## config.mk

```make
export PLATFORM = asap7
export DESIGN_NAME = fifo_stream_reader
export DESIGN_NICKNAME = d
export VERILOG_FILES = /design/src/rtl/fifo_stream_reader.sv
export SDC_FILE = /design/constraint.sdc
export NUM_CORES = 1
export LEC_CHECK = 0
export ABC_CLOCK_PERIOD_IN_PS = 175
export BUFFER_PORTS_ARGS = -buffer_cell BUFx2_ASAP7_75t_R
export CAP_MARGIN = 20
export CORE_ASPECT_RATIO = 1.75
export CORE_MARGIN = 1
export CORE_UTILIZATION = 40
export CORNER = BC
export DETAILED_ROUTE_END_ITERATION = 8
export PLACE_DENSITY = 0.76
export SLEW_MARGIN = 20
export SYNTH_ARGS = -nofsm -noshare
export SYNTH_HDL_FRONTEND = slang
export SYNTH_SLANG_ARGS = --single-unit
```

## constraint.sdc

```tcl
# times in ps, capacitances in fF
create_clock -name rd_clk -period 175 [get_ports rd_clk]
set_input_delay 0 -clock rd_clk [delete_from_list [all_inputs] [get_ports rd_clk]]
set_output_delay 0 -clock rd_clk [all_outputs]
set_load 1 [all_outputs]
```

## src/rtl/fifo_stream_reader.sv

```systemverilog
`default_nettype none
// ============================================================================
// Module   : fifo_stream_reader
// Purpose  : Read-side drain engine for an async FIFO (rd_clk domain). Pops
//            FIFO words, absorbs the one-cycle read latency in a 2-entry skid
//            buffer, presents a valid/ready stream framed into fixed-length
//            bursts, and keeps a running popped-word count.
// Revision : 1.0 - initial release
// ============================================================================
module fifo_stream_reader #(
  parameter int unsigned DATA_WIDTH  = 8,
  parameter int unsigned BURST_LEN   = 4,
  parameter int unsigned COUNT_WIDTH = 16
) (
  input  logic                   rd_clk,
  input  logic                   rd_rst_n,
  input  logic                   fifo_empty,
  output logic                   fifo_rd_en,
  input  logic [DATA_WIDTH-1:0]  fifo_rd_data,
  output logic                   out_valid,
  input  logic                   out_ready,
  output logic [DATA_WIDTH-1:0]  out_data,
  output logic                   out_last,
  output logic [COUNT_WIDTH-1:0] words_read
);

  // Index of the final word of a burst; BURST_LEN is limited to 1..255.
  localparam logic [7:0]             LAST_IDX  = 8'(BURST_LEN - 1);
  localparam logic [COUNT_WIDTH-1:0] COUNT_ONE = {{(COUNT_WIDTH-1){1'b0}}, 1'b1};

  logic [1:0]            occupancy;   // valid skid entries, head at slot0
  logic                  inflight;    // a FIFO read was issued last cycle
  logic [DATA_WIDTH-1:0] slot0;
  logic [DATA_WIDTH-1:0] slot1;
  logic [7:0]            burst_cnt;
  logic                  pop;
  logic [2:0]            level;       // occupancy after this cycle's capture/pop
  logic [1:0]            wr_slot;     // slot receiving the in-flight word

  assign pop       = out_valid & out_ready;
  // occupancy + inflight >= pop always holds, since pop needs occupancy >= 1.
  assign level     = {1'b0, occupancy} + {2'b00, inflight} - {2'b00, pop};
  // Only issue a read when the word it returns is guaranteed a free slot.
  // Held low while reset is asserted, even though the registers read zero.
  assign fifo_rd_en = rd_rst_n & ~fifo_empty & (level < 3'd2);
  assign wr_slot   = occupancy - {1'b0, pop};

  assign out_valid = (occupancy != 2'd0);
  assign out_data  = slot0;
  assign out_last  = out_valid & (burst_cnt == LAST_IDX);

  // Track the read issued last cycle and the skid buffer fill level.
  always_ff @(posedge rd_clk or negedge rd_rst_n) begin
    if (!rd_rst_n) begin
      inflight  <= 1'b0;
      occupancy <= 2'd0;
    end else begin
      inflight  <= fifo_rd_en;
      occupancy <= level[1:0];
    end
  end

  // Skid storage: shift on pop, then land the returning word in the first
  // free slot; the capture write deliberately overrides the shift into slot0.
  always_ff @(posedge rd_clk or negedge rd_rst_n) begin
    if (!rd_rst_n) begin
      slot0 <= '0;
      slot1 <= '0;
    end else begin
      if (pop) begin
        slot0 <= slot1;
      end
      if (inflight) begin
        if (wr_slot == 2'd0) begin
          slot0 <= fifo_rd_data;
        end else begin
          slot1 <= fifo_rd_data;
        end
      end
    end
  end

  // Burst position: count accepted words, wrapping after the last one.
  always_ff @(posedge rd_clk or negedge rd_rst_n) begin
    if (!rd_rst_n) begin
      burst_cnt <= 8'd0;
    end else if (pop) begin
      if (out_last) begin
        burst_cnt <= 8'd0;
      end else begin
        burst_cnt <= burst_cnt + 8'd1;
      end
    end
  end

  // Running count of FIFO pops, free-running modulo 2^COUNT_WIDTH.
  always_ff @(posedge rd_clk or negedge rd_rst_n) begin
    if (!rd_rst_n) begin
      words_read <= '0;
    end else if (fifo_rd_en) begin
      words_read <= words_read + COUNT_ONE;
    end
  end

  // A capture into a full buffer that is not draining would lose a word.
  always @(posedge rd_clk) begin
    if (rd_rst_n) begin
      assert (!(inflight && (occupancy == 2'd2) && !pop));
    end
  end

endmodule
`default_nettype wire

```

# [Word-level counts from Yosys, hierarchy flattened]
# Index checks and enable logic that the tools add are counted.
[op_classes] bitwise_logic=6 n_shift=0 mul=0 order_cmp=1 n_mux=4 n_div=0 reduce_logical=3 n_eq_ne=1 n_addsub=5
[op_table] cell="$mux W8" n=4
[op_table] cell="$add A16 B1 Y16 const B" n=1
[op_table] cell="$add A8 B1 Y8 const B" n=1
[op_table] cell="$eq A8 B2 Y1 const B" n=1
[op_table] cell="$and A1 B1 Y1" n=4
[op_table] cell="$add A2 B1 Y3" n=1
[op_table] cell="$lt A3 B2 Y1 const B" n=1
[op_table] cell="$sub A3 B1 Y3" n=1
[op_table] cell="$logic_not A2 Y1" n=1
[op_table] cell="$not A1 Y1" n=2
[op_table] cell="$reduce_and A2 Y1" n=1
[op_table] cell="$reduce_bool A2 Y1" n=1
[op_table] cell="$sub A2 B1 Y2" n=1
[totals] inputBits=12 word_cells=26 out_inout_bits=27 register_bits=43 latch_bits=0 mem_bits_ro=0 n_memories=0 ramBits=0

# [Depth between registers and ports, before layout]
# Gate-level depths: netlist of the first run.
[logic_depth] depth_word=6 mapped_depth=7 mapped_depth_nobuf=5

# [Worst setup path before layout of the first run]
# Ideal clock, no wire load.
[synth_path] kind="flip-flop to flip-flop" start="reg occupancy[1]" end="reg burst_cnt[7]" required_ps=160.3 path_stages_with_launch=6 setup_ps=14.7 n_path_buf=0 period_less_slack_ps=193.5 arrival_time_ps=178.8 slack_ps=-18.5 path_cell_list="DFFASRHQNx1 -> NAND2x2 -> NAND3x1 -> OR4x1 -> OR3x1 -> XOR2x2"
[synth_via] elab_chain_len=3 elab_cells_between_ends=4 cone_classes="mux: 1; bitwise: 2; reduce/logical: 1"
[synth_rtl] item="start, declared" line="31" text="logic [1:0] occupancy;"
[synth_rtl] item="start signal, assigned" line="59" text="occupancy <= level[1:0];"
[synth_rtl] item="$reduce_bool A2 Y1 (*)" line="48" text="assign out_valid = (occupancy != 2'd0);"
[synth_rtl] item="net out_valid" line="20" text="output logic out_valid,"
[synth_rtl] item="$and A1 B1 Y1" line="50" text="assign out_last = out_valid & (burst_cnt == LAST_IDX);"
[synth_rtl] item="$mux W8" line="88" text="if (out_last) begin"
[synth_rtl] item="end signal, assigned" line="91" text="burst_cnt <= burst_cnt + 8'd1;"
[synth_rtl] item="end, declared" line="35" text="logic [7:0] burst_cnt;"
# Mark *: on every way through the listed nets, which the timed path passes. The rest lies on a longest branch.
# A chain may end at the register's enable or synchronous reset.

# [Final worst setup path of the first run]
[layout_path] start="reg occupancy[1]" end="reg burst_cnt[7]"
[layout_via] elab_chain_len=3 elab_cells_between_ends=4 cone_classes="mux: 1; bitwise: 2; reduce/logical: 1"
[layout_rtl] item="$reduce_bool A2 Y1 (*)" line="48"
[layout_rtl] item="$and A1 B1 Y1" line="50"
[layout_rtl] item="$mux W8" line="88"
# Every way passes the cells marked *; elsewhere a longest branch is shown, timed or not.

==> insert_results.sql, run 1 <==
INSERT INTO impl_metrics (metric_group, metric, value, unit) VALUES
('setup_path', 'ff2ff_setup_slack', '-11', 'ps'),
('synthesis', 'syn_avg_cell_area', '0.1615', 'µm²'),
('synthesis', 'synth.yosys.warnings', '1', ''),
('final_layout', 'filler_cell_count', '395', ''),
('grt', 'grt-ovfl-total', '0', ''),
('die', 'floorplan.initialDensity', '40.75', '%'),
('detailed_routing', 'wirelength', '547', 'µm'),
('flow_run', 'drv_cap', '0', ''),
('final_layout', 'area_growth_syn_to_layout', '39.74', '%'),
('final_layout', 'share_of_layout_cells_above_drive_strength_1', '43.83', '%'),
('final_layout', 'instances_no_fill', '408', ''),
('grt', 'track_usage', '6.271', '%'),
('clock_network', 'cts.path.max_buffers', '2', ''),
('sta', 'rsz0062_at_grt', 'true', ''),
('sta', 'final_hold_viol_count', '0', ''),
('die', 'io-pin-count', '39', ''),
('detailed_routing', 'violation_count_after_the_first_detailed_route_iteration', '10', ''),
('detailed_routing', 'route.antenna.remaining_nets', '0', ''),
('hold_path', 'worst_hold_path_type', 'in2reg', ''),
('placed_design', 'place_worst_setup_slack', '-6.266', 'ps'),
('setup_path', 'setup.worst_path.start_class', 'flop', ''),
('clock_network', 'total_number_of_h_tree_levels', '2', ''),
('power_and_ir_drop', 'vdd.ir_drop.worst', '10.67', 'mV'),
('synthesis', 'netlist_instances', '187', ''),
('synthesis', 'post_synth_num_cell_types', '26', ''),
('clock_network', 'worst_skew_pair.late_latency', '41', 'ps'),
('sta', 'final.setup.tns', '-115.1', 'ps'),
('placed_design', 'total_of_buffers_placed_on_input_and_output_ports', '38', ''),
('final_layout', 'multi_input_comb_area', '12.26', 'µm²'),
('synthesis', 'seq_area_frac_synth', '53.98', '%'),
('sta', 'fin_skew', '2.195', 'ps'),
('setup_path', 'worstSetupPathType', 'reg2reg', ''),
('outcome', 'failed_checks', 'setup timing', ''),
('clock_network', 'clk_root_buffer_cell', 'BUFx4_ASAP7_75t_R', ''),
('hold_path', 'min_delay_path_depth', '4', ''),
('grt', 'pin_count_of_the_biggest_net_entering_global_routing', '44', ''),
('final_layout', 'most_frequent_cells_in_the_layout', 'BUFx2_ASAP7_75t_R (67), DFFASRHQNx1_ASAP7_75t_R (43), TIEHIx1_ASAP7_75t_R (43)', ''),
('sta', 'post-route-worst-setup-slack', '-11.29', 'ps'),
('grt', 'grt_pass1_vias', '2158', ''),
('detailed_routing', 'vias_per_cell', '5.115', ''),
('die', 'die_wd', '8.567', 'µm'),
('power_and_ir_drop', 'total_leakage_power', '20.95', 'nW'),
('detailed_routing', 'drt_pre_antenna_iters', '4', ''),
('grt', 'grt_first_pass_wirelength', '943', 'µm'),
('synthesis', 'mappedNetlistArea', '30.20', 'µm²'),
('power_and_ir_drop', 'p_per_area', '38150', 'nW/µm²'),
('setup_path', 'critical_path.endpoint_type', 'flop', ''),
('die', 'fp.dieH', '13.49', 'µm'),
('final_layout', 'antenna_cells', '0', ''),
('outcome', 'status', 'finished with violations', ''),
('setup_path', 'maximum_fanout_along_the_worst_path', '3', ''),
('final_layout', 'commonest_non_fill_non_tap_cell_in_the_layout', 'BUFx2_ASAP7_75t_R', ''),
('placed_design', 'post_dp_hpwl', '406.8', 'µm'),
('setup_path', 'worstPathRequired', '203', 'ps'),
('sta', 'fmax', '5368', 'MHz'),
('sta', 'post-route-period-util', '106.4', '%'),
('sta', 'maxSlewHeadroom', '71.10', '%'),
('sta', 'post_layout_min_period', '186.3', 'ps'),
('setup_path', 'reg2reg_depth', '7', ''),
('final_layout', 'finish.net_count', '336', ''),
('setup_path', 'worst_ep_arrival_time', '215', 'ps'),
('placed_design', 'place.detailed.instances', '365', ''),
('sta', 'final-setup-viol-count', '16', ''),
('die', 'placement_rows', '42', ''),
('placed_design', 'gpl.final_weighted_congestion', '0.5588', ''),
('die', 'core_area', '74.10', 'µm²'),
('sta', 'slew_violations', '0', ''),
('clock_network', 'cts_buffers', '5', ''),
('sta', 'worst_pin_slew', '92.48', 'ps'),
('clock_network', 'tritoncts_clock_tree', 'done', ''),
('clock_network', 'cts.sinks', '43', ''),
('die', 'fp.dieArea', '115.6', 'µm²'),
('detailed_routing', 'wl_per_cell', '1.341', 'µm'),
('clock_network', 'path_clk_slew', '17', 'ps'),
('synthesis', 'synth.ff_latch_count', '43', ''),
('detailed_routing', 'remaining_drc_errors', '0', ''),
('final_layout', 'area.sequential', '16.30', 'µm²'),
('detailed_routing', 'route.vias.total', '2087', '');
==> metal layers <==
metal | wire length (µm) | part of all wire, % | global-route usage (%) | vias to the layer above
M3 | 312 | 57 | 15.20 | 91
M1 | - | - | - | 825
M2 | 185 | 34 | 11.44 | 1151
M6 | 0 | 0 | 0 | 0
M5 | 18 | 3.3 | 1.801 | 0
M4 | 31 | 5.7 | 1.670 | 20
M7 | 0 | 0 | 0 | -
==> registers in the layout, indices dropped and copies added, names as in the netlist <==
| register | count |
|---|---|
| burst_cnt | 8 |
| occupancy | 2 |
| inflight | 1 |
| out_data | 8 |
| slot1 | 8 |
| words_read | 16 |
==> critical path, stage by stage, from the launching register on <==
cell and delay [ps]:
DFFASRHQNx1_ASAP7_75t_R 47, BUFx3_ASAP7_75t_R 20, NAND2x2_ASAP7_75t_R 9, BUFx6f_ASAP7_75t_R 15
NAND3x2_ASAP7_75t_R 6, OR4x1_ASAP7_75t_R 26, OR3x1_ASAP7_75t_R 24, XOR2x2_ASAP7_75t_R 25
==> cell usage after synthesis <==
master,n,area share [%]
AOI21x1_ASAP7_75t_R,1,0.39
INVx1_ASAP7_75t_R,29,4.2
BUFx2_ASAP7_75t_R,2,0.48
OR2x2_ASAP7_75t_R,2,0.58
OR4x1_ASAP7_75t_R,6,2.0
BUFx4f_ASAP7_75t_R,1,0.39
BUFx6f_ASAP7_75t_R,3,1.4
AND2x2_ASAP7_75t_R,7,2.0
DFFASRHQNx1_ASAP7_75t_R,43,54
OA21x2_ASAP7_75t_R,1,0.34
NAND2x1_ASAP7_75t_R,8,2.3
XNOR2x1_ASAP7_75t_R,4,2.3
OA211x2_ASAP7_75t_R,8,3.1
XNOR2x2_ASAP7_75t_R,14,7.4
OAI21x1_ASAP7_75t_R,5,1.9
AO21x1_ASAP7_75t_R,18,5.2
NOR3x1_ASAP7_75t_R,1,0.53
OR5x1_ASAP7_75t_R,4,1.5
OR3x1_ASAP7_75t_R,8,2.3
XOR2x2_ASAP7_75t_R,3,1.6
AND4x1_ASAP7_75t_R,1,0.34
TIEHIx1_ASAP7_75t_R,1,0.14
AND3x1_ASAP7_75t_R,3,0.87
NAND2x2_ASAP7_75t_R,1,0.48
NAND3x1_ASAP7_75t_R,1,0.53
NOR2x1_ASAP7_75t_R,12,3.5
==> layout make-up <==
| cell class | count | area share (%) |
|---|---|---|
| clock buffer | 6 | 1.382 |
| clock inverter | 1 | 0.1728 |
| tie | 43 | 4.458 |
| timing repair buffer | 94 | 17.48 |
| tap | 84 | 5.805 |
| sequential | 43 | 38.63 |
| inverter | 29 | 3.006 |
| multi-input combinational | 108 | 29.06 |
==> path summary, 6_finish.rpt <==
check	endpoint	from
worst max-delay path	burst_cnt[7]$_DFFE_PN0P_	occupancy[1]$_DFF_PN0_
worst min-delay path	burst_cnt[2]$_DFFE_PN0P_	out_ready
worst max register to register	burst_cnt[7]$_DFFE_PN0P_	occupancy[1]$_DFF_PN0_
worst min register to register	words_read[15]$_DFFE_PN0P_	words_read[15]$_DFFE_PN0P_
max in group asynchronous	words_read[0]$_DFFE_PN0P_	rd_rst_n
min in group asynchronous	burst_cnt[1]$_DFFE_PN0P_	rd_rst_n
==> cell families after synthesis <==
group | synth area share (%)
buffers and inverters | 6.519
XOR/XNOR | 11.35
AND/OR/NAND/NOR | 17.04
other | 0.1449
flip-flops | 53.98
AO/OA/AOI/OAI | 10.96
==> through the flow <==
stage	util, %	hold slack (ps)	area, µm²	total power, mW
floorplan	-	-16.90	32.16	1.171
global placement	51.87	16.23	38.43	1.367
detailed placement	51.87	16.16	38.43	1.378
CTS	56.55	1.831	41.90	1.615
global route	56.95	2.974	42.19	1.670
finish	56.95	2.126	42.19	1.610
==> where the power goes <==
part / switching [mW] / total, mW / internal (mW)
clock: 0.113 / 0.192 / 0.0791
combinational: 0.312 / 0.763 / 0.451
sequential: 0.103 / 0.655 / 0.552
==> timing repair <==
action / 4_1_cts / 5_1_grt
hold endpoints to repair: 61 / 0
endpoints found under the setup margin: 21 / 21
pin swaps: 5 / 4
hold buffers: 30 / 0
resized for setup: 6 / 2
setup buffers: 4 / 2
No activity file was read; power rests on OpenSTA's default activity.
==> run 2, diff against run 1 <==
--- a/config.mk
+++ b/config.mk
@@ -5,7 +5,7 @@
 export SDC_FILE = /design/constraint.sdc
 export NUM_CORES = 1
 export LEC_CHECK = 0
-export ABC_CLOCK_PERIOD_IN_PS = 175
+export ABC_CLOCK_PERIOD_IN_PS = 180
 export BUFFER_PORTS_ARGS = -buffer_cell BUFx2_ASAP7_75t_R
 export CAP_MARGIN = 20
 export CORE_ASPECT_RATIO = 1.75
@@ -13,7 +13,8 @@
 export CORE_UTILIZATION = 40
 export CORNER = BC
 export DETAILED_ROUTE_END_ITERATION = 8
-export PLACE_DENSITY = 0.76
+export PLACE_DENSITY = 0.73
+export REMOVE_ABC_BUFFERS = 1
 export SLEW_MARGIN = 20
 export SYNTH_ARGS = -nofsm -noshare
 export SYNTH_HDL_FRONTEND = slang
==> constraint.sdc (replaced) <==
# times in ps, capacitances in fF
create_clock -name rd_clk -period 180 [get_ports rd_clk]
set_input_delay 0 -clock rd_clk [delete_from_list [all_inputs] [get_ports rd_clk]]
set_output_delay 0 -clock rd_clk [all_outputs]
set_load 1 [all_outputs]
==> insert_results.sql, run 2 (synthesis gave the netlist of run 1 again) <==
INSERT INTO impl_metrics (metric_group, metric, value, unit) VALUES
('outcome', 'status', 'finished with violations', ''),
('outcome', 'failed_checks', 'setup timing', ''),
('die', 'fp.dieH', '13.49', 'µm'),
('final_layout', 'area.sequential', '16.30', 'µm²'),
('final_layout', 'finish.net_count', '333', ''),
('power_and_ir_drop', 'internal_power', '1.086', 'mW'),
('sta', 'final_hold_viol_count', '0', ''),
('grt', 'grt_pass1_vias', '2165', ''),
('sta', 'post-route-period-util', '105.2', '%'),
('final_layout', 'most_frequent_cells_in_the_layout', 'BUFx2_ASAP7_75t_R (66), DFFASRHQNx1_ASAP7_75t_R (43), TIEHIx1_ASAP7_75t_R (43)', ''),
('grt', 'grt-ovfl-total', '0', ''),
('grt', 'track_usage', '6.434', '%'),
('die', 'placement_rows', '42', ''),
('die', 'die_wd', '8.567', 'µm'),
('setup_path', 'worstPathRequired', '180', 'ps'),
('sta', 'slew_violations', '0', ''),
('setup_path', 'critical_path.endpoint_type', 'primary output', ''),
('placed_design', 'post_place_instance_area', '38.27', 'µm²'),
('final_layout', 'finish.instance_area', '41.95', 'µm²'),
('clock_network', 'path_clk_slew', '18', 'ps'),
('power_and_ir_drop', 'power_frac_seq', '40.4', '%'),
('setup_path', 'ff2ff_setup_slack', '-4', 'ps'),
('power_and_ir_drop', 'power.net_switching', '0.5068', 'mW'),
('final_layout', 'share_of_layout_cells_above_drive_strength_1', '42.37', '%'),
('placed_design', 'gpl.final_weighted_congestion', '0.5371', ''),
('setup_path', 'worstReg2RegStart', 'occupancy[1]$_DFF_PN0_', ''),
('power_and_ir_drop', 'power.share.clock', '15.1', '%'),
('clock_network', 'clk_root_buffer_cell', 'BUFx4_ASAP7_75t_R', ''),
('sta', 'rsz0062_at_grt', 'true', ''),
('setup_path', 'worstSetupPathType', 'reg2out', ''),
('detailed_routing', 'wl_per_cell', '1.363', 'µm'),
('final_layout', 'area_growth_syn_to_layout', '38.92', '%'),
('final_layout', 'largest_register', 'words_read', ''),
('grt', 'pin_count_of_the_biggest_net_entering_global_routing', '44', ''),
('detailed_routing', 'remaining_drc_errors', '0', ''),
('detailed_routing', 'drt_pre_antenna_iters', '3', ''),
('placed_design', 'post_dp_hpwl', '382', 'µm'),
('clock_network', 'cts.path.max_buffers', '2', ''),
('clock_network', 'tritoncts_clock_tree', 'done', ''),
('sta', 'fin_skew', '2.549', 'ps'),
('clock_network', 'total_number_of_h_tree_levels', '2', ''),
('final_layout', 'filler_cell_count', '386', ''),
('final_layout', 'commonest_non_fill_non_tap_cell_in_the_layout', 'BUFx2_ASAP7_75t_R', ''),
('sta', 'maxSlewHeadroom', '68.65', '%'),
('setup_path', 'crit_path_start', 'occupancy[1]$_DFF_PN0_', ''),
('sta', 'fmax', '5282', 'MHz'),
('detailed_routing', 'route.antenna.remaining_nets', '0', ''),
('grt', 'gr-usage-m3', '14.72', '%'),
('hold_path', 'worst_hold_path_type', 'in2async', ''),
('die', 'fp.dieArea', '115.6', 'µm²'),
('power_and_ir_drop', 'vdd.ir_drop.worst', '9.272', 'mV'),
('clock_network', 'cts.sinks', '43', ''),
('power_and_ir_drop', 'total_leakage_power', '20.92', 'nW'),
('grt', 'global_route.peak_usage_layer', 'M3', ''),
('detailed_routing', 'route.vias.total', '2096', ''),
('clock_network', 'worst_skew_pair.late_latency', '42', 'ps'),
('die', 'floorplan.initialDensity', '40.75', '%'),
('detailed_routing', 'vias_per_cell', '5.175', ''),
('detailed_routing', 'violation_count_after_the_first_detailed_route_iteration', '57', ''),
('final_layout', 'largest_register_ff_count', '16', ''),
('grt', 'globalRoutem4Util', '2.018', '%'),
('setup_path', 'reg2reg_depth', '6', ''),
('power_and_ir_drop', 'pwr-share-comb', '44.5', '%'),
('placed_design', 'total_of_buffers_placed_on_input_and_output_ports', '38', ''),
('sta', 'worst_pin_slew', '100.3', 'ps'),
('power_and_ir_drop', 'netSwitchingFraction', '31.81', '%'),
('setup_path', 'worst_ep_arrival_time', '189', 'ps'),
('detailed_routing', 'wirelength', '552', 'µm'),
('die', 'io-pin-count', '39', ''),
('clock_network', 'cts_buffers', '5', ''),
('setup_path', 'maximum_fanout_along_the_worst_path', '3', ''),
('flow_run', 'drv_cap', '0', ''),
('grt', 'grt.m2_usage', '11.53', '%'),
('sta', 'post-route-worst-setup-slack', '-9.312', 'ps'),
('sta', 'final-setup-viol-count', '13', ''),
('power_and_ir_drop', 'p_per_area', '37980', 'nW/µm²'),
('sta', 'post_layout_min_period', '189.3', 'ps'),
('die', 'core_area', '74.10', 'µm²'),
('final_layout', 'antenna_cells', '0', ''),
('grt', 'grt_first_pass_wirelength', '952', 'µm'),
('setup_path', 'setup.worst_path.start_class', 'flop', ''),
('final_layout', 'multi_input_comb_area', '12.01', 'µm²'),
('sta', 'holdWs', '5.334', 'ps');
-- run 2: changes by cell type in the layout (fill, tap and decap cells not counted) --
cell	before	now
BUFx2_ASAP7_75t_R	67	66
NAND3x1_ASAP7_75t_R	0	1
BUFx3_ASAP7_75t_R	26	23
INVx3_ASAP7_75t_R	1	0
NAND3x2_ASAP7_75t_R	1	0
NOR2x2_ASAP7_75t_R	2	0
BUFx12_ASAP7_75t_R	0	1
BUFx8_ASAP7_75t_R	0	1
NOR2x1_ASAP7_75t_R	10	12
-- run 2: timing repair --
item,4_1_cts,5_1_grt
resized for setup,5,0
hold buffers,30,0
endpoints found under the hold margin,63,0
pin swaps,9,3
setup buffers,3,1
setup endpoints to repair,9,17
-- run 2: critical path: stages, from the launching register on --
cell	delay, ps
DFFASRHQNx1_ASAP7_75t_R	48
BUFx3_ASAP7_75t_R	21
NAND2x2_ASAP7_75t_R	12
BUFx6f_ASAP7_75t_R	15
AND3x4_ASAP7_75t_R	19
AND3x1_ASAP7_75t_R	19
BUFx3_ASAP7_75t_R	13
-- run 2: through the flow --
stage	TNS, ps	setup WS (ps)	cells	power [mW]	util [%]
final	-31.23	-9.312	405	1.593	56.61
after global routing	-99.44	-15.53	405	1.651	56.61
after CTS	-14.53	-9.371	404	1.593	56.49
after detailed placement	-4.199	-2.356	364	1.321	51.65
after global placement	0	1.598	364	1.312	51.65
after floorplan	-63.68	-15.42	223	1.114	-
-- run 2: power groups by stage --
stage / sequential, mW / clock [mW] / combinational (mW)
final: 0.643 / 0.241 / 0.709
after global routing: 0.652 / 0.253 / 0.746
after CTS: 0.644 / 0.244 / 0.705
after detailed placement: 0.652 / 0 / 0.669
after global placement: 0.650 / 0 / 0.662
after floorplan: 0.662 / 0 / 0.452
-- run 2: path summary, 6_finish.rpt --
check | end
worst max-delay path | out_last
worst min-delay path | words_read[14]$_DFFE_PN0P_
worst max register to register | out_data[6]$_DFF_PN0_
worst min register to register | words_read[15]$_DFFE_PN0P_
max in group asynchronous | slot1[4]$_DFFE_PN0P_
min in group rd_clk | out_data[4]$_DFF_PN0_
-- run 2: layer usage --
metal	up-vias	routed length [µm]
M7	-	0
M6	0	0
M5	0	22
M4	21	38
M3	92	309
M2	1162	182
M1	821	-
-- run 2: cell type report --
class / instances / share of cell area, %
sequential: 43 / 38.86
multi-input combinational: 108 / 28.64
timing repair buffer: 91 / 16.96
tap: 84 / 5.839
tie: 43 / 4.484
inverter: 29 / 3.024
clock buffer: 7 / 2.190
==> run 3, diff against run 2 <==
--- a/config.mk
+++ b/config.mk
@@ -15,6 +15,7 @@
 export DETAILED_ROUTE_END_ITERATION = 8
 export PLACE_DENSITY = 0.73
 export REMOVE_ABC_BUFFERS = 1
+export SETUP_SLACK_MARGIN = 2.0
 export SLEW_MARGIN = 20
 export SYNTH_ARGS = -nofsm -noshare
 export SYNTH_HDL_FRONTEND = slang
==> insert_results.sql, run 3 (synthesis gave the netlist of run 1 again) <==
INSERT INTO impl_metrics (metric_group, metric, value, unit) VALUES
('outcome', 'status', 'finished with violations', ''),
('outcome', 'failed_checks', 'setup timing', ''),
('grt', 'grt_pass1_vias', '2171', ''),
('clock_network', 'worst_skew_pair.late_latency', '42', 'ps'),
('die', 'io-pin-count', '39', ''),
('clock_network', 'cts.path.max_buffers', '2', ''),
('setup_path', 'ff2ff_setup_slack', '-4', 'ps'),
('sta', 'holdWs', '5.574', 'ps'),
('die', 'die_wd', '8.567', 'µm'),
('placed_design', 'gpl.final_weighted_congestion', '0.5371', ''),
('flow_run', 'drv_cap', '0', ''),
('power_and_ir_drop', 'total_leakage_power', '21.08', 'nW'),
('die', 'fp.dieArea', '115.6', 'µm²'),
('detailed_routing', 'drt_pre_antenna_iters', '3', ''),
('final_layout', 'share_of_layout_cells_above_drive_strength_1', '42.72', '%'),
('clock_network', 'clk_root_buffer_cell', 'BUFx4_ASAP7_75t_R', ''),
('setup_path', 'reg2reg_depth', '6', ''),
('setup_path', 'worstReg2RegStart', 'occupancy[1]$_DFF_PN0_', ''),
('final_layout', 'postLayoutCoreUtil', '56.85', '%'),
('placed_design', 'total_of_buffers_placed_on_input_and_output_ports', '38', ''),
('die', 'placement_rows', '42', ''),
('sta', 'post_layout_min_period', '188.8', 'ps'),
('placed_design', 'place_worst_setup_slack', '-2.356', 'ps'),
('sta', 'fin_skew', '2.655', 'ps'),
('grt', 'globalRoutem4Util', '2.018', '%'),
('setup_path', 'worstSetupPathType', 'reg2out', ''),
('sta', 'post-route-period-util', '104.9', '%'),
('sta', 'final_hold_viol_count', '0', ''),
('detailed_routing', 'wl_per_cell', '1.366', 'µm'),
('detailed_routing', 'remaining_drc_errors', '0', ''),
('setup_path', 'critical_path.endpoint_type', 'primary output', ''),
('grt', 'gr-usage-m3', '14.77', '%'),
('detailed_routing', 'wirelength', '556', 'µm'),
('sta', 'final-setup-viol-count', '13', ''),
('final_layout', 'commonest_non_fill_non_tap_cell_in_the_layout', 'BUFx2_ASAP7_75t_R', ''),
('sta', 'maxSlewHeadroom', '68.80', '%'),
('sta', 'fmax', '5295', 'MHz'),
('detailed_routing', 'vias_per_cell', '5.155', ''),
('power_and_ir_drop', 'p_per_area', '38140', 'nW/µm²'),
('grt', 'pin_count_of_the_biggest_net_entering_global_routing', '44', ''),
('detailed_routing', 'violation_count_after_the_first_detailed_route_iteration', '36', ''),
('final_layout', 'antenna_cells', '0', ''),
('hold_path', 'worst_hold_path_type', 'in2async', ''),
('detailed_routing', 'route.vias.total', '2098', ''),
('sta', 'post-route-worst-setup-slack', '-8.849', 'ps'),
('grt', 'grt_first_pass_wirelength', '956', 'µm'),
('final_layout', 'largest_register_ff_count', '16', ''),
('setup_path', 'worstPathRequired', '180', 'ps'),
('sta', 'slew_violations', '0', ''),
('final_layout', 'largest_register', 'words_read', ''),
('die', 'floorplan.initialDensity', '40.75', '%'),
('grt', 'track_usage', '6.459', '%'),
('final_layout', 'most_frequent_cells_in_the_layout', 'BUFx2_ASAP7_75t_R (66), DFFASRHQNx1_ASAP7_75t_R (43), TIEHIx1_ASAP7_75t_R (43)', ''),
('clock_network', 'tritoncts_clock_tree', 'done', ''),
('final_layout', 'filler_cell_count', '386', ''),
('final_layout', 'finish.net_count', '335', ''),
('grt', 'global_route.peak_usage_layer', 'M3', ''),
('setup_path', 'timing.rr.end', 'out_data[6]$_DFF_PN0_', ''),
('sta', 'rsz0062_at_grt', 'true', ''),
('clock_network', 'cts_buffers', '5', ''),
('power_and_ir_drop', 'vdd.ir_drop.worst', '9.339', 'mV'),
('die', 'fp.dieH', '13.49', 'µm'),
('die', 'core_area', '74.10', 'µm²'),
('final_layout', 'area_growth_syn_to_layout', '39.50', '%'),
('power_and_ir_drop', 'overall_power_after_layout', '1.606', 'mW'),
('clock_network', 'cts.sinks', '43', ''),
('detailed_routing', 'route.antenna.remaining_nets', '0', ''),
('sta', 'worst_pin_slew', '99.84', 'ps'),
('clock_network', 'total_number_of_h_tree_levels', '2', ''),
('grt', 'grt-ovfl-total', '0', ''),
('setup_path', 'maximum_fanout_along_the_worst_path', '3', ''),
('placed_design', 'post_place_instance_area', '38.27', 'µm²'),
('clock_network', 'path_clk_slew', '18', 'ps'),
('setup_path', 'worst_ep_arrival_time', '189', 'ps'),
('grt', 'grt.m2_usage', '11.59', '%'),
('placed_design', 'post_dp_hpwl', '382', 'µm'),
('setup_path', 'setup.worst_path.start_class', 'flop', ''),
('final_layout', 'finish.instance_area', '42.12', 'µm²');
run 3: cell types whose count changed in the layout (fill, tap and decap cells not counted), sizes merged:
cell  delta
BUF      +2
run 3: timing repair:
action,in CTS,in global routing
endpoints found under the hold margin,63,0
setup buffers,4,2
pin swaps,9,9
hold buffers,30,0
gates resized for setup,5,0
cloned,0,0
setup endpoints to repair,17,16
run 3: routing by layer:
| layer | wire length, µm | vias up |
|---|---|---|
| M1 | - | 825 |
| M3 | 312 | 91 |
| M7 | 0 | - |
| M2 | 182 | 1163 |
| M4 | 38 | 19 |
| M5 | 22 | 0 |
| M6 | 0 | 0 |
run 3: worst max-delay path by stage:
stage                                    startpoint                          to  slack, ps  cells past startpoint
final                        occupancy[1]$_DFF_PN0_                    out_last         -9                      6
after global routing         occupancy[1]$_DFF_PN0_                    out_last        -16                      6
after CTS                    occupancy[1]$_DFF_PN0_                    out_last         -9                      6
after detailed placement     occupancy[1]$_DFF_PN0_    burst_cnt[7]$_DFFE_PN0P_         -2                      6
after global placement    words_read[5]$_DFFE_PN0P_  words_read[15]$_DFFE_PN0P_          2                      4
after floorplan              occupancy[0]$_DFF_PN0_    burst_cnt[7]$_DFFE_PN0P_        -15                      5
run 3: where the power goes:
group | total [mW] | switching, mW | internal, mW
sequential | 0.643 | 0.106 | 0.537
clock | 0.241 | 0.112 | 0.129
combinational | 0.722 | 0.292 | 0.430
total | 1.61 | 0.510 | 1.10
run 3: through the flow:
step / TNS [ps] / std cells
after floorplan: -63.68 / 223
after global placement: 0 / 364
after detailed placement: -4.199 / 364
after CTS: -16.64 / 405
after global routing: -102.1 / 407
final: -35.97 / 407
run 3: area by class of cell:
type	instances	area, µm²	area share [%]
clock buffer	7	0.9185	2.181
inverter	29	1.268	3.011
multi-input combinational	108	12.01	28.52
sequential	43	16.30	38.70
tap	84	2.449	5.815
tie	43	1.881	4.465
timing repair buffer	93	7.290	17.31
run 3: worst max-delay path, cell delays in order, from the launching register on:
cell	delay, ps
DFFASRHQNx1_ASAP7_75t_R	48
BUFx3_ASAP7_75t_R	21
NAND2x2_ASAP7_75t_R	12
BUFx6f_ASAP7_75t_R	15
AND3x4_ASAP7_75t_R	19
AND3x1_ASAP7_75t_R	18
BUFx3_ASAP7_75t_R	13
